===== config.mk =====
export PLATFORM = asap7
export DESIGN_NAME = uart_sfr_ctrl
export DESIGN_NICKNAME = d
export VERILOG_FILES = /design/src/rtl/uart_pkg.sv /design/src/rtl/uart_txq.sv /design/src/rtl/uart_sfr_ctrl.sv
export SDC_FILE = /design/constraint.sdc
export NUM_CORES = 1
export LEC_CHECK = 0
export ABC_AREA = 1
export ABC_CLOCK_PERIOD_IN_PS = 370
export BUFFER_PORTS_ARGS = -buffer_cell BUFx2_ASAP7_75t_R
export CAP_MARGIN = 0
export CORE_ASPECT_RATIO = 0.9
export CORE_MARGIN = 1.5
export CORE_UTILIZATION = 31
export CORNER = WC
export CTS_CLUSTER_DIAMETER = 40
export DETAILED_ROUTE_END_ITERATION = 8
export PLACE_DENSITY = 0.54
export SLEW_MARGIN = 20
export SYNTH_ARGS = -nofsm -noshare
export SYNTH_HDL_FRONTEND = slang
export SYNTH_SLANG_ARGS = --single-unit

===== constraint.sdc =====
# times in ps, capacitances in fF
create_clock -name i_clk_uart -period 370 [get_ports i_clk_uart]
set_clock_uncertainty 10 [all_clocks]
set_input_delay 37 -clock i_clk_uart [delete_from_list [all_inputs] [get_ports i_clk_uart]]
set_output_delay 37 -clock i_clk_uart [all_outputs]
set_load 2 [all_outputs]

===== src/rtl/uart_pkg.sv =====
// Shared constants for the UART SFR controller: SCON bit positions,
// default SFR addresses and the RX handshake state encoding.
package uart_pkg;

    localparam int RI_BIT  = 0;
    localparam int TI_BIT  = 1;
    localparam int OVR_BIT = 2;
    localparam int REN_BIT = 4;

    localparam logic [7:0] SBUF_ADDR_DEFAULT = 8'h99;
    localparam logic [7:0] SCON_ADDR_DEFAULT = 8'h98;

    typedef enum logic {
        IDLE = 1'b0,
        ACK  = 1'b1
    } rx_state_e;

endpackage


===== src/rtl/uart_txq.sv =====
// Synchronous byte FIFO feeding the UART transmitter. A pop on an empty
// queue is ignored; a push on a full queue is accepted only if a pop frees a slot.
module uart_txq #(
    parameter int DEPTH = 4
) (
    input  logic                       i_clk,
    input  logic                       i_rst,
    input  logic                       i_push,
    input  logic [7:0]                 i_din,
    input  logic                       i_pop,
    output logic [7:0]                 o_dout,
    output logic                       o_empty,
    output logic                       o_full,
    output logic [$clog2(DEPTH):0]     o_count
);

    localparam int AW = $clog2(DEPTH);
    localparam int CW = AW + 1;

    logic [7:0]    r_mem [DEPTH];
    logic [AW-1:0] r_wrPtr;
    logic [AW-1:0] r_rdPtr;
    logic [CW-1:0] r_count;

    logic w_popEff;
    logic w_pushEff;

    assign o_empty   = (r_count == '0);
    assign o_full    = (r_count == CW'(DEPTH));
    assign o_count   = r_count;
    assign w_popEff  = i_pop & ~o_empty;
    assign w_pushEff = i_push & (~o_full | w_popEff);
    assign o_dout    = o_empty ? 8'h00 : r_mem[r_rdPtr];

    always_ff @(posedge i_clk) begin
        if (w_pushEff) begin
            r_mem[r_wrPtr] <= i_din;
        end
    end

    // Pointers wrap naturally because DEPTH is a power of two.
    always_ff @(posedge i_clk) begin
        if (i_rst) begin
            r_wrPtr <= '0;
            r_rdPtr <= '0;
            r_count <= '0;
        end else begin
            if (w_pushEff) begin
                r_wrPtr <= r_wrPtr + AW'(1);
            end
            if (w_popEff) begin
                r_rdPtr <= r_rdPtr + AW'(1);
            end
            case ({w_pushEff, w_popEff})
                2'b10:   r_count <= r_count + CW'(1);
                2'b01:   r_count <= r_count - CW'(1);
                default: r_count <= r_count;
            endcase
        end
    end

endmodule


===== src/rtl/uart_sfr_ctrl.sv =====
// CPU-side UART controller: SBUF/SCON in SFR space, TX byte queue,
// RX capture with interrupt-acknowledge handshake and serial interrupt request.
module uart_sfr_ctrl
    import uart_pkg::*;
#(
    parameter int         TXQ_DEPTH = 4,
    parameter logic [7:0] SBUF_ADDR = SBUF_ADDR_DEFAULT,
    parameter logic [7:0] SCON_ADDR = SCON_ADDR_DEFAULT
) (
    input  logic       i_clk_uart,
    input  logic       i_rst,
    input  logic [7:0] i_sfr_addr,
    input  logic [7:0] i_sfr_wdata,
    input  logic       i_sfr_we,
    input  logic       i_sfr_re,
    output logic [7:0] o_sfr_rdata,
    output logic       o_sfr_hit,
    output logic [7:0] o_tx_data,
    output logic       o_tx_empty,
    input  logic       i_tx_rd_en,
    output logic       o_tx_ovf,
    input  logic [7:0] i_rx_data,
    input  logic       i_rx_valid,
    output logic       o_rx_ack,
    input  logic       i_ser_ie,
    output logic       o_int_req
);

    localparam int CNT_W = $clog2(TXQ_DEPTH) + 1;

    rx_state_e r_rxState;
    rx_state_e w_rxNext;

    logic [7:0] r_scon;
    logic [7:0] r_rxBuf;
    logic       r_rxAck;
    logic [7:0] r_sfrRdata;
    logic       r_sfrHit;
    logic       r_txOvf;
    logic       r_intReq;

    logic [7:0]       w_sconNext;
    logic [7:0]       w_rdData;
    logic             w_rdHit;
    logic             w_capture;
    logic             w_overrun;
    logic             w_sbufWr;
    logic             w_sconWr;
    logic             w_txEmpty;
    logic             w_txFull;
    logic [CNT_W-1:0] w_txCount;
    logic             w_popEff;
    logic             w_drop;
    logic             w_tiSet;

    assign w_sbufWr = i_sfr_we & (i_sfr_addr == SBUF_ADDR);
    assign w_sconWr = i_sfr_we & (i_sfr_addr == SCON_ADDR);
    assign w_popEff = i_tx_rd_en & ~w_txEmpty;
    assign w_drop   = w_sbufWr & w_txFull & ~w_popEff;
    assign w_tiSet  = w_popEff & (w_txCount == CNT_W'(1)) & ~w_sbufWr;

    uart_txq #(
        .DEPTH (TXQ_DEPTH)
    ) u_txq (
        .i_clk   (i_clk_uart),
        .i_rst   (i_rst),
        .i_push  (w_sbufWr),
        .i_din   (i_sfr_wdata),
        .i_pop   (i_tx_rd_en),
        .o_dout  (o_tx_data),
        .o_empty (w_txEmpty),
        .o_full  (w_txFull),
        .o_count (w_txCount)
    );

    always_ff @(posedge i_clk_uart) begin
        if (i_rst) begin
            r_rxState <= IDLE;
        end else begin
            r_rxState <= w_rxNext;
        end
    end

    // A byte is taken only on the IDLE->ACK edge, so a held rx_valid captures once.
    always_comb begin
        w_rxNext  = r_rxState;
        w_capture = 1'b0;
        w_overrun = 1'b0;
        case (r_rxState)
            IDLE: begin
                if (i_rx_valid) begin
                    w_rxNext = ACK;
                    if (r_scon[REN_BIT]) begin
                        w_capture = ~r_scon[RI_BIT];
                        w_overrun = r_scon[RI_BIT];
                    end
                end
            end
            ACK: begin
                if (!i_rx_valid) begin
                    w_rxNext = IDLE;
                end
            end
            default: w_rxNext = IDLE;
        endcase
    end

    // Software may only clear the flag bits; hardware sets override a clear.
    always_comb begin
        w_sconNext = r_scon;
        if (w_sconWr) begin
            w_sconNext = {i_sfr_wdata[7:3], r_scon[2:0] & i_sfr_wdata[2:0]};
        end
        if (w_capture) begin
            w_sconNext[RI_BIT] = 1'b1;
        end
        if (w_overrun) begin
            w_sconNext[OVR_BIT] = 1'b1;
        end
        if (w_tiSet) begin
            w_sconNext[TI_BIT] = 1'b1;
        end
    end

    always_comb begin
        w_rdData = 8'h00;
        w_rdHit  = 1'b0;
        if (i_sfr_re) begin
            if (i_sfr_addr == SBUF_ADDR) begin
                w_rdData = r_rxBuf;
                w_rdHit  = 1'b1;
            end else if (i_sfr_addr == SCON_ADDR) begin
                w_rdData = r_scon;
                w_rdHit  = 1'b1;
            end
        end
    end

    always_ff @(posedge i_clk_uart) begin
        if (i_rst) begin
            r_scon     <= 8'h00;
            r_rxBuf    <= 8'h00;
            r_rxAck    <= 1'b0;
            r_sfrRdata <= 8'h00;
            r_sfrHit   <= 1'b0;
            r_txOvf    <= 1'b0;
            r_intReq   <= 1'b0;
        end else begin
            r_scon     <= w_sconNext;
            if (w_capture) begin
                r_rxBuf <= i_rx_data;
            end
            r_rxAck    <= (w_rxNext == ACK);
            r_sfrRdata <= w_rdData;
            r_sfrHit   <= w_rdHit;
            r_txOvf    <= w_drop;
            r_intReq   <= i_ser_ie & (r_scon[RI_BIT] | r_scon[TI_BIT]);
        end
    end

    assign o_sfr_rdata = r_sfrRdata;
    assign o_sfr_hit   = r_sfrHit;
    assign o_tx_empty  = w_txEmpty;
    assign o_tx_ovf    = r_txOvf;
    assign o_rx_ack    = r_rxAck;
    assign o_int_req   = r_intReq;

endmodule


-- Yosys cells after proc, flatten, opt, wreduce, memory -nomap -nowiden
Memory sizes are Yosys's and may differ from the RTL's. A register that Yosys moved wholly into a read port is not among the register bits.
Index checks and enable logic that the tools add are counted.
Widths: inputs -> output; s select.
- reductions and logical operators: 6
- add/sub/neg operators: 4
- bitwise operators: 18
- mux-type cells: 21
- equality and inequality tests: 6
- operators with widths (cell ; count):
    $mux 8 ; 3
    $eq 8x8->1 const B ; 2
    $mux 1 ; 14
    $and 1x1->1 ; 9
    $reduce_bool 2->1 ; 4
    $not 1->1 ; 6
    $pmux 3 s2 ; 1
    $add 2x1->2 const B ; 2
    $mux 2 ; 2
    $add 3x1->3 const B ; 1
    $and 3x3->3 ; 1
    $eq 3x1->1 const B ; 1
    $eq 3x3->1 const B ; 1
    $logic_not 3->1 ; 1
    $mux 3 ; 1
    $sub 3x1->3 const B ; 1
    $eq 2x1->1 const B ; 1
    $eq 2x2->1 const B ; 1
    $or 1x1->1 ; 2
    $reduce_or 2->1 ; 1
- memories: 1
- RAM bits: 32
- input port bits: 31
- output and inout port bits: 21
- register bits: 35
- logic and storage cells: 69
- memory list (memory ; depth ; width ; rd ports ; clocked after Yosys merged registers in ; wr ports ; line ; RTL):
    u_txq.r_mem ; 4 ; 8 ; 1 ; 1 ; 1 ; uart_txq.sv:20 ; logic [7:0] r_mem [DEPTH];

-- Depth between registers and ports, before layout
Gate-level depths: netlist (run 1).
- depth after elaboration: 7
- mapped depth: 10
- mapped depth without buffers: 9

-- By module
From an unflattened synthesis (run 1), not the netlist that was laid out.
- cell total of the unflattened synthesis: 348
- area, all modules: 46.671 um^2
- modules (own cells, without submodules) (module ; times used ; area each (um^2) ; cells each):
    uart_txq ; 1 ; 27.527 ; 205
    uart_sfr_ctrl ; 1 ; 19.144 ; 143

-- Worst setup path before layout (run 1)
No wires, ideal clock.
- path type: register -> register
- from: reg u_txq.r_count[0], in the netlist u_txq.o_count[0]
- to: reg u_txq.r_count[0], in the netlist u_txq.o_count[0]
- arrival time: 346.4 ps
- path buffers: 1
- library setup time: 29.9 ps
- cell stages (with the launch flop): 9
- path slack: -16.3 ps
- path through: DFFHQNx1 AND2x4 AO21x1 BUFx6f AOI21x1 INVx3 NAND2x2 NAND2x1 AOI21x1
- cells in the longest elaborated chain, start to end: 7
- ends and longest elaborated chain (what ; line ; RTL):
    from (decl) ; uart_txq.sv:23 ; logic [CW-1:0] r_count;
    from (signal assigned) ; uart_txq.sv:55 ; 2'b10: r_count <= r_count + CW'(1);
    from (signal assigned) ; uart_txq.sv:56 ; 2'b01: r_count <= r_count - CW'(1);
    from (signal assigned) ; uart_txq.sv:57 ; default: r_count <= r_count;
    $logic_not 3->1 ; uart_txq.sv:28 ; assign o_empty = (r_count == '0);
    $not 1->1 ; uart_txq.sv:31 ; assign w_popEff = i_pop & ~o_empty;
    $and 1x1->1 ; uart_txq.sv:31 ;
    $or 1x1->1 ; uart_txq.sv:32 ; assign w_pushEff = i_push & (~o_full | w_popEff);
    $and 1x1->1 ; uart_txq.sv:32 ;
    $eq 2x1->1 or $eq 2x2->1 (tied branches) ; uart_txq.sv:54 ; case ({w_pushEff, w_popEff})
    $pmux 3 s2 or $reduce_bool 2->1 (tied branches) ; n/a ;
Several ways; a longest one is shown, not always the timed one.
A chain may end at the register's enable or synchronous reset.

==> results of run 1 <==
cells by family after synthesis:
group | count (synthesis) | synth area share (%)
AOI/OAI and AO/OA | 122 | 26.47
xor gates and xnor gates | 2 | 0.6414
buffers and inverters | 97 | 11.87
DFF | 69 | 40.23
and+or+nand+nor | 97 | 20.79
path summary, 6_finish.rpt:
check,slack [ps],endpoint,start
max,-38,o_tx_data[3],flop
min reg2reg,69,r_scon[7],r_scon[7]
min,5,u_txq.r_wrPtr[0],i_rst
max reg2reg,-8,flop,u_txq.o_count[0]
Yosys cell counts (all sizes together):
cell type	number
AND2	4
AND3	8
AO21	42
AOI21	22
BUF	24
DFFHQN	69
INV	73
NAND2	55
NAND3	4
NOR2	17
NOR3	1
OA211	9
OA22	8
OAI21	41
OR3	8
XOR2	2
layout make-up:
cell class / count / area [µm²] / share of cell area, %
Clock buffer: 13 / 1.750 / 2.911
Timing Repair Buffer: 101 / 8.121 / 13.51
Inverter: 73 / 3.368 / 5.604
Clock inverter: 2 / 0.1458 / 0.2426
Sequential cell: 69 / 20.12 / 33.48
Multi-Input combinational cell: 221 / 24.03 / 39.98
Tap cell: 88 / 2.566 / 4.270
registers in the layout, summed over array words and instances, names as in the netlist, named ones only:
register       count
o_sfr_rdata        8
u_txq.o_count      3
o_tx_ovf           1
u_txq.r_wrPtr      2
o_rx_ack           1
o_sfr_hit          1
u_txq.r_rdPtr      2
r_scon             8
r_rxBuf            8
u_txq.r_mem       32
o_int_req          1
layer usage:
metal | vias to the layer above | track usage, % | part of all wire (%)
M3 | 102 | 9.259 | 46
M2 | 1740 | 10.77 | 43
M1 | 1400 | - | -
M6 | 0 | 0 | 0
M7 | - | 0 | 0
M5 | 0 | 1.494 | 4.8
M4 | 44 | 2.372 | 5.5
metrics by stage:
step                TNS (ps)  worst slack, ps  area, µm²
global route          -495.3           -52.52      60.10
detailed placement         0            18.82      55.29
finish                -303.4           -38.36      60.10
global placement           0            23.58      55.29
CTS                   -325.3           -39.61      59.82
floorplan             -35.47           -12.27      50.10
worst min-delay path, stage by stage:
cell    delay, ps
BUFx2          21
INVx1          36
AND3x1         37
power groups by stage:
stage / clock (µW) / combinational [µW] / sequential, µW
2_1_floorplan: 0 / 12.5 / 183
3_3_place_gp: 0 / 19.1 / 183
3_5_place_dp: 0 / 19.2 / 183
4_1_cts: 135 / 22.1 / 176
5_1_grt: 140 / 23.2 / 176
6_report: 132 / 21.9 / 176
repair_timing:
action	CTS	global route
endpoints found under the setup margin	9	24
setup buffers	9	3
hold buffers	19	0
hold endpoints to repair	42	0
pin swaps	1	5
gates resized for setup	25	3
cloned	1	0
==> impl_metrics.py, run 1 <==
metrics = {
    "global_routing": {
        "grt_first_pass_wirelength_um": 1539,
        "grt_max_degree": 18,
        "grt_pass1_vias": 3333,
        "globalRouteOverflowTotal": 0,
        "grt_usage_pct": 4.891,
    },
    "synthesis": {
        "synth_cell_type_count": 26,
        "synthCells": 387,
        "ys_ff_latch": 69,
        "yosysTopAreaCell": "DFFHQNx1",
        "synth.net_count": 418,
        "yosysTopAreaCellShare_pct": 40.23,
        "synth-seq-area-share_pct": 40.23,
        "avgSynthCellArea_um2": 0.1292,
        "syn_area_um2": 50.01,
        "yosysWarnings": 1,
        "ys_top_cells_by_area": "DFFHQNx1 40%, OAI21x1 9.6%, AO21x1 7.3%, NAND2x1 7.2%, INVx1 5.9%",
    },
    "worst_setup_path": {
        "slowest_stage": "DFFHQNx1",
        "path_class": "flop to output port",
        "arrival_ps": 361,
        "critical_path.top_delay_family": "flip-flops",
        "critPathMaxStageDelay_ps": 100,
        "cpMostUsedCell": "AO21x1",
        "crit_chain": "BUFx6f -> AO21x1 -> AO21x1 -> AOI21x1 -> BUFx3",
        "critical_path.max_fanout": 13,
        "endpoint_kind": "output port",
        "startpoint_type": "flop",
        "crit_required_ps": 323,
        "cp.depth": 5,
        "crit_buf_inv": 2,
        "reg2reg_depth": 8,
    },
    "timing": {
        "hold_ws_ps": 5.309,
        "finalHoldViolCount": 0,
        "fmax_ghz": 2.449,
        "worst_pin_slew_ps": 165.7,
        "setup_viol": 11,
        "fin_ws_ps": -38.36,
        "rsz0062_at_grt": "true",
        "final_min_period_over_clock_period_pct": 110.4,
        "final_max_slew_viol_count": 0,
        "relSlewSlack_pct": 48.21,
        "period_needed_ps": 408.4,
    },
    "power_and_ir_drop": {
        "p_sw_share_pct": 21.99,
        "ir_worst_vdd_mv": 2.118,
        "powerDensity_nw_per_um2": 5496,
        "clkPwrFrac_pct": 40.1,
        "power_frac_comb_pct": 6.6,
        "p_leak_uw": 0.8326,
        "p_int_uw": 256.9,
        "power.total_uw": 330.3,
        "pwr-share-seq_pct": 53.3,
        "p_sw_uw": 72.62,
    },
    "clocking": {
        "clk_latency_ps": 92,
        "cts_tree": "done",
        "cts_sinks": 69,
        "clkTransAtPathRegs_ps": 34,
        "htreeDepth": 3,
        "cts.path.max_buffers": 2,
        "root_buffer": "BUFx4",
        "cts_buffers": 9,
    },
    "floorplanning": {
        "die_w_um": 16.39,
        "boundaryPins": 52,
        "die_h_um": 15.05,
        "core_area_um2": 158.5,
        "die_area_um2": 246.6,
        "rows": 44,
        "start_util_pct": 31.56,
    },
    "run_status": {
        "violations": "setup timing",
        "outcome": "finished, violations left",
    },
    "routing": {
        "ant_nets": 0,
        "drt_iter0_drc": 43,
        "drt_first_pass_iters": 3,
        "m4_length_um": 52,
        "wl_m2_um": 410,
        "avgRoutedWirePerCell_um": 1.663,
        "via_per_inst": 5.795,
        "routed_wl_um": 943,
        "drc": 0,
        "wl_m3_um": 435,
        "vias": 3286,
    },
    "worst_hold_path": {
        "hp-class": "input pin to flop",
        "hold_depth": 3,
    },
    "layout": {
        "fillers": 813,
        "layout-drive-gt1-share_pct": 35.70,
        "final_nets": 506,
        "final_core_util_pct": 37.93,
        "final_common_cell": "BUFx2",
        "final_cell_count_no_fill": 567,
        "layout_common_cells": "76 x BUFx2, 69 x DFFHQNx1, 65 x INVx1, 42 x AO21x1, 41 x OAI21x1",
        "area_growth_pct": 20.18,
        "diodes": 0,
    },
    "placed_design": {
        "dp_hpwl_um": 716.5,
        "numPortBuffers": 51,
        "dp_cells": 520,
        "gp_congestion": 0.5293,
    },
    "run": {
        "drv_cap": 0,
    },
}
Power figures use the tool's default switching activity.
==> run 2, diff against run 1 <==
Settings changed: PLACE_DENSITY 0.54 to 0.58.
==> run 2 against run 1 <==
The flow still finishes with violations (setup timing). Core utilization is essentially flat. Flip-flop and latch count unchanged. Design area hardly changed. Combinational power is essentially flat. Maximum frequency up 0.46%. Critical path depth stayed put. Sequential share of layout area about the same. Non-clock buffer count fell by 3. Largest cell class unchanged. Via count grew 0.15%. Worst setup slack improved by 1.9 ps.
==> impl_metrics.py, run 2 (synthesis results as in run 1) <==
metrics = {
    "worst_setup_path": {
        "r2r_start": "u_txq.o_count[1]",
        "critPathMaxStageDelay_ps": 100,
        "startpoint_type": "flop",
        "critical_path.top_delay_family": "flip-flops",
        "crit_buf_inv": 2,
        "path_class": "flop to output port",
        "slowest_stage": "DFFHQNx1",
        "arrival_ps": 359,
        "crit_chain": "BUFx6f -> AO21x1 -> AO21x1 -> AOI21x1 -> BUFx3",
        "endpoint_kind": "output port",
        "crit_required_ps": 323,
        "cpMostUsedCell": "AO21x1",
        "critical_path.max_fanout": 13,
    },
    "floorplanning": {
        "die_area_um2": 246.6,
        "boundaryPins": 52,
        "core_area_um2": 158.5,
        "start_util_pct": 31.56,
        "die_h_um": 15.05,
        "rows": 44,
        "die_w_um": 16.39,
    },
    "global_routing": {
        "grt_pass1_vias": 3176,
        "grt_first_pass_wirelength_um": 1493,
        "grt_usage_pct": 4.764,
        "globalRouteOverflowTotal": 0,
        "grt_max_degree": 18,
    },
    "routing": {
        "avgRoutedWirePerCell_um": 1.668,
        "ant_nets": 0,
        "vias": 3291,
        "drt_first_pass_iters": 2,
        "routed_wl_um": 941,
        "drc": 0,
        "via_per_inst": 5.835,
        "drt_iter0_drc": 41,
    },
    "clocking": {
        "cts_tree": "done",
        "clk_latency_ps": 91,
        "cts_buffers": 9,
        "htreeDepth": 3,
        "cts_sinks": 69,
        "cts.path.max_buffers": 2,
        "root_buffer": "BUFx4",
        "clkTransAtPathRegs_ps": 33,
    },
    "layout": {
        "diodes": 0,
        "area_growth_pct": 20.09,
        "seq_area_um2": 20.12,
        "largest_register_ffs": 32,
        "layout_common_cells": "76 x BUFx2, 69 x DFFHQNx1, 65 x INVx1, 42 x AO21x1, 41 x OAI21x1",
        "fillers": 772,
        "final_common_cell": "BUFx2",
        "regMostFlops": "u_txq.r_mem",
        "final_cell_count_no_fill": 564,
        "multiInputGateArea_um2": 24.55,
        "layout-drive-gt1-share_pct": 37.18,
        "final_nets": 503,
    },
    "run_status": {
        "violations": "setup timing",
        "outcome": "finished, violations left",
    },
    "run": {
        "drv_cap": 0,
    },
    "power_and_ir_drop": {
        "pwr-share-seq_pct": 57.5,
        "p_leak_uw": 0.8254,
        "p_int_uw": 232.2,
        "power.total_uw": 305.9,
        "ir_worst_vdd_mv": 1.736,
        "p_sw_share_pct": 23.82,
        "clkPwrFrac_pct": 35.2,
        "powerDensity_nw_per_um2": 5093,
        "power_frac_comb_pct": 7.2,
        "p_sw_uw": 72.85,
    },
    "timing": {
        "finalHoldViolCount": 0,
        "hold_ws_ps": 7.856,
        "worst_pin_slew_ps": 160.0,
        "setup_viol": 12,
        "final_min_period_over_clock_period_pct": 109.9,
        "rsz0062_at_grt": "true",
        "relSlewSlack_pct": 50.00,
        "period_needed_ps": 406.5,
        "fmax_ghz": 2.460,
        "final_max_slew_viol_count": 0,
        "fin_ws_ps": -36.49,
    },
    "worst_hold_path": {
        "hp-class": "input pin to flop",
        "holdCritStartpoint": "i_rst",
    },
    "placed_design": {
        "place_ws_ps": 15.24,
        "dp_hpwl_um": 703.5,
        "dp_cells": 519,
        "numPortBuffers": 51,
        "gp_congestion": 0.5204,
    },
}
-- run 2: changes by cell type in the layout (fill, tap and decap cells not counted) --
cell     previous run  this run
BUFx3              19        16
NAND2x2            15        24
BUFx4f              2         3
BUFx24              1         0
NAND2x1            40        31
INVx5               0         1
BUFx6f              6         4
BUFx10              1         2
-- run 2: cell type report --
cell class                      count  area share (%)
Clock buffer                       12           2.039
Clock inverter                      3          0.4127
Inverter                           73           5.608
Multi-Input combinational cell    221           40.88
Sequential cell                    69           33.50
Tap cell                           88           4.273
Timing Repair Buffer               98           13.28
-- run 2: layer usage --
metal | routed length (µm) | track usage (%)
M7 | 0 | 0
M4 | 62 | 2.179
M3 | 444 | 8.955
M2 | 394 | 10.66
M6 | 0 | 0
M5 | 39 | 1.477
-- run 2: through the flow --
stage	utilization [%]	TNS, ps	cell area (µm²)
2_1_floorplan	-	-35.47	50.10
3_3_place_gp	34.81	0	55.16
3_5_place_dp	34.81	0	55.16
4_1_cts	37.32	-329.6	59.14
5_1_grt	37.90	-597.5	60.06
6_report	37.90	-300.0	60.06
-- run 2: power by group through the flow --
| stage | clock [µW] | sequential [µW] | combinational [µW] |
|---|---|---|---|
| after floorplan | 0 | 183 | 12.5 |
| after global placement | 0 | 183 | 19.0 |
| after detailed placement | 0 | 183 | 19.1 |
| after CTS | 110 | 176 | 21.9 |
| after global routing | 115 | 176 | 23.3 |
| final | 108 | 176 | 22.1 |
-- run 2: worst reg2reg max path: cells and delay by family, from the launching register on --
family | cells | stage delay (ps)
and+or+nand+nor | 4 | 168
DFF | 1 | 87
buffers and inverters | 2 | 85
AOI/OAI and AO/OA | 1 | 19
-- run 2: path summary, 6_finish.rpt --
| path | slack, ps | cells past startpoint | end |
|---|---|---|---|
| min reg2reg | 68 | 1 | r_scon[3] |
| max reg2reg | -1 | 7 | u_txq.r_mem[0][3] |
| min | 8 | 3 | r_scon[0] |
| max | -36 | 5 | o_tx_data[6] |
-- run 2: what timing repair did --
item,4_1_cts,5_1_grt
setup buffers,8,1
resized for setup,23,17
pin swaps,1,1
endpoints found under the setup margin,9,29
hold buffers,19,0
hold endpoints to repair,41,0
gates cloned,1,1
==> run 3, diff against run 2 <==
Settings changed: MAX_ROUTING_LAYER set to M5.
==> run 3 against run 2 <==
The run still ends with setup timing unresolved. Die area unchanged. Core utilization down 0.21 points. Worst setup slack worse by 3.8 ps. Clock power about the same. First-iteration DRC count up 20%. Sequential power about the same. Highest routed layer unchanged.
==> impl_metrics.py, run 3 (synthesis results as in run 1) <==
metrics = {
    "worst_setup_path": {
        "critical_path.top_delay_family": "flip-flops",
        "r2r_slack_ps": 5,
        "reg2reg_depth": 7,
        "crit_buf_inv": 2,
        "r2r_start": "u_txq.o_count[0]",
        "critPathMaxStageDelay_ps": 100,
        "path_class": "flop to output port",
        "startpoint_type": "flop",
        "arrival_ps": 363,
        "crit_chain": "BUFx6f -> AO21x1 -> AO21x1 -> AOI21x1 -> BUFx3",
        "crit_required_ps": 323,
        "critical_path.max_fanout": 15,
        "endpoint_kind": "output port",
        "slowest_stage": "DFFHQNx1",
        "r2r_end": "u_txq.r_mem[3][0]",
        "cpMostUsedCell": "AO21x1",
    },
    "routing": {
        "vias": 3291,
        "ant_nets": 0,
        "drc": 0,
        "routed_wl_um": 924,
        "avgRoutedWirePerCell_um": 1.641,
        "drt_first_pass_iters": 4,
        "via_per_inst": 5.845,
        "drt_iter0_drc": 49,
    },
    "global_routing": {
        "grt_first_pass_wirelength_um": 1509,
        "globalRouteOverflowTotal": 0,
        "grt_usage_pct": 6.217,
        "grt_max_degree": 18,
        "grt_pass1_vias": 3209,
    },
    "worst_hold_path": {
        "hp-class": "input pin to flop",
        "holdCritStartpoint": "i_rx_data[3]",
        "whs_endpoint": "r_rxBuf[3]",
        "hold_depth": 3,
    },
    "layout": {
        "final_nets": 502,
        "area_growth_pct": 19.42,
        "fillers": 761,
        "seq_area_um2": 20.12,
        "layout-drive-gt1-share_pct": 36.21,
        "final_common_cell": "BUFx2",
        "diodes": 0,
        "regMostFlops": "u_txq.r_mem",
        "multiInputGateArea_um2": 24.38,
        "largest_register_ffs": 32,
        "layout_common_cells": "76 x BUFx2, 69 x DFFHQNx1, 66 x INVx1, 42 x AO21x1, 41 x OAI21x1",
    },
    "run_status": {
        "violations": "setup timing",
        "outcome": "finished, violations left",
    },
    "floorplanning": {
        "die_area_um2": 246.6,
        "die_h_um": 15.05,
        "start_util_pct": 31.56,
        "core_area_um2": 158.5,
        "rows": 44,
        "boundaryPins": 52,
        "die_w_um": 16.39,
    },
    "power_and_ir_drop": {
        "ir_worst_vdd_mv": 1.673,
        "power.total_uw": 306.3,
        "powerDensity_nw_per_um2": 5129,
        "p_leak_uw": 0.8171,
    },
    "clocking": {
        "root_buffer": "BUFx4",
        "cts_sinks": 69,
        "cts_buffers": 9,
        "clk_latency_ps": 91,
        "clkTransAtPathRegs_ps": 34,
        "cts.path.max_buffers": 2,
        "cts_tree": "done",
        "htreeDepth": 3,
    },
    "timing": {
        "relSlewSlack_pct": 50.13,
        "period_needed_ps": 410.2,
        "fmax_ghz": 2.438,
        "setup_viol": 9,
        "hold_ws_ps": 9.350,
        "rsz0062_at_grt": "true",
        "worst_pin_slew_ps": 159.6,
        "finalHoldViolCount": 0,
        "final_max_slew_viol_count": 0,
        "fin_ws_ps": -40.24,
        "final_min_period_over_clock_period_pct": 110.9,
    },
    "placed_design": {
        "gp_congestion": 0.5476,
        "dp_hpwl_um": 698.5,
        "numPortBuffers": 51,
    },
    "run": {
        "drv_cap": 0,
    },
}
[run 3: worst min-delay path, stage by stage]
cell	delay [ps]
BUFx2	23
BUFx2	26
OA211x2	46
[run 3: per-layer routing]
metal | routed length [µm] | GRT usage (%) | vias to the layer above
M1 | - | - | 1392
M2 | 406 | 11.00 | 1736
M3 | 423 | 8.979 | 124
M4 | 56 | 2.019 | 39
M5 | 38 | 1.362 | 0
M6 | 0 | - | 0
M7 | 0 | - | -
[run 3: layout make-up]
type | count | share of cell area [%]
Clock buffer | 12 | 2.051
Multi-Input combinational cell | 221 | 40.82
Tap cell | 88 | 4.297
Inverter | 73 | 5.615
Timing Repair Buffer | 97 | 13.11
Sequential cell | 69 | 33.69
Clock inverter | 3 | 0.4150
[run 3: what timing repair did]
action / 4_1_cts / 5_1_grt
endpoints found under the setup margin: 9 / 30
pin swaps: 1 / 6
setup buffers: 7 / 3
endpoints found under the hold margin: 38 / 0
gates resized for setup: 23 / 9
gates cloned: 1 / 0
hold buffers: 19 / 0
[run 3: how the worst max path moves through the flow]
| stage | from | slack (ps) | end | cells after the start |
|---|---|---|---|---|
| floorplan | u_txq.o_count[0] | -12 | u_txq.o_count[0] | 8 |
| global placement | u_txq.o_count[1] | 21 | u_txq.r_mem[3][4] | 6 |
| detailed placement | u_txq.o_count[1] | 16 | u_txq.r_mem[3][6] | 6 |
| CTS | flop | -43 | o_tx_data[3] | 5 |
| global route | flop | -57 | o_tx_data[5] | 5 |
| finish | flop | -40 | o_tx_data[6] | 5 |
[run 3: metrics by stage]
| stage | setup WS, ps | instances | utilization [%] | cell area, µm² | setup TNS (ps) |
|---|---|---|---|---|---|
| 2_1_floorplan | -12.27 | 387 | - | 50.10 | -35.47 |
| 3_3_place_gp | 20.78 | 519 | 34.81 | 55.16 | 0 |
| 3_5_place_dp | 15.73 | 519 | 34.81 | 55.16 | 0 |
| 4_1_cts | -43.07 | 561 | 37.27 | 59.06 | -348.8 |
| 5_1_grt | -57.29 | 563 | 37.69 | 59.72 | -538.8 |
| 6_report | -40.24 | 563 | 37.69 | 59.72 | -328.6 |
[run 3: where the power goes]
part	internal [µW]	switching (µW)	total (µW)
clock network	47.0	60.9	108
logic	10.2	11.5	22.3
registers	175	0.702	176
total	232	73.1	306
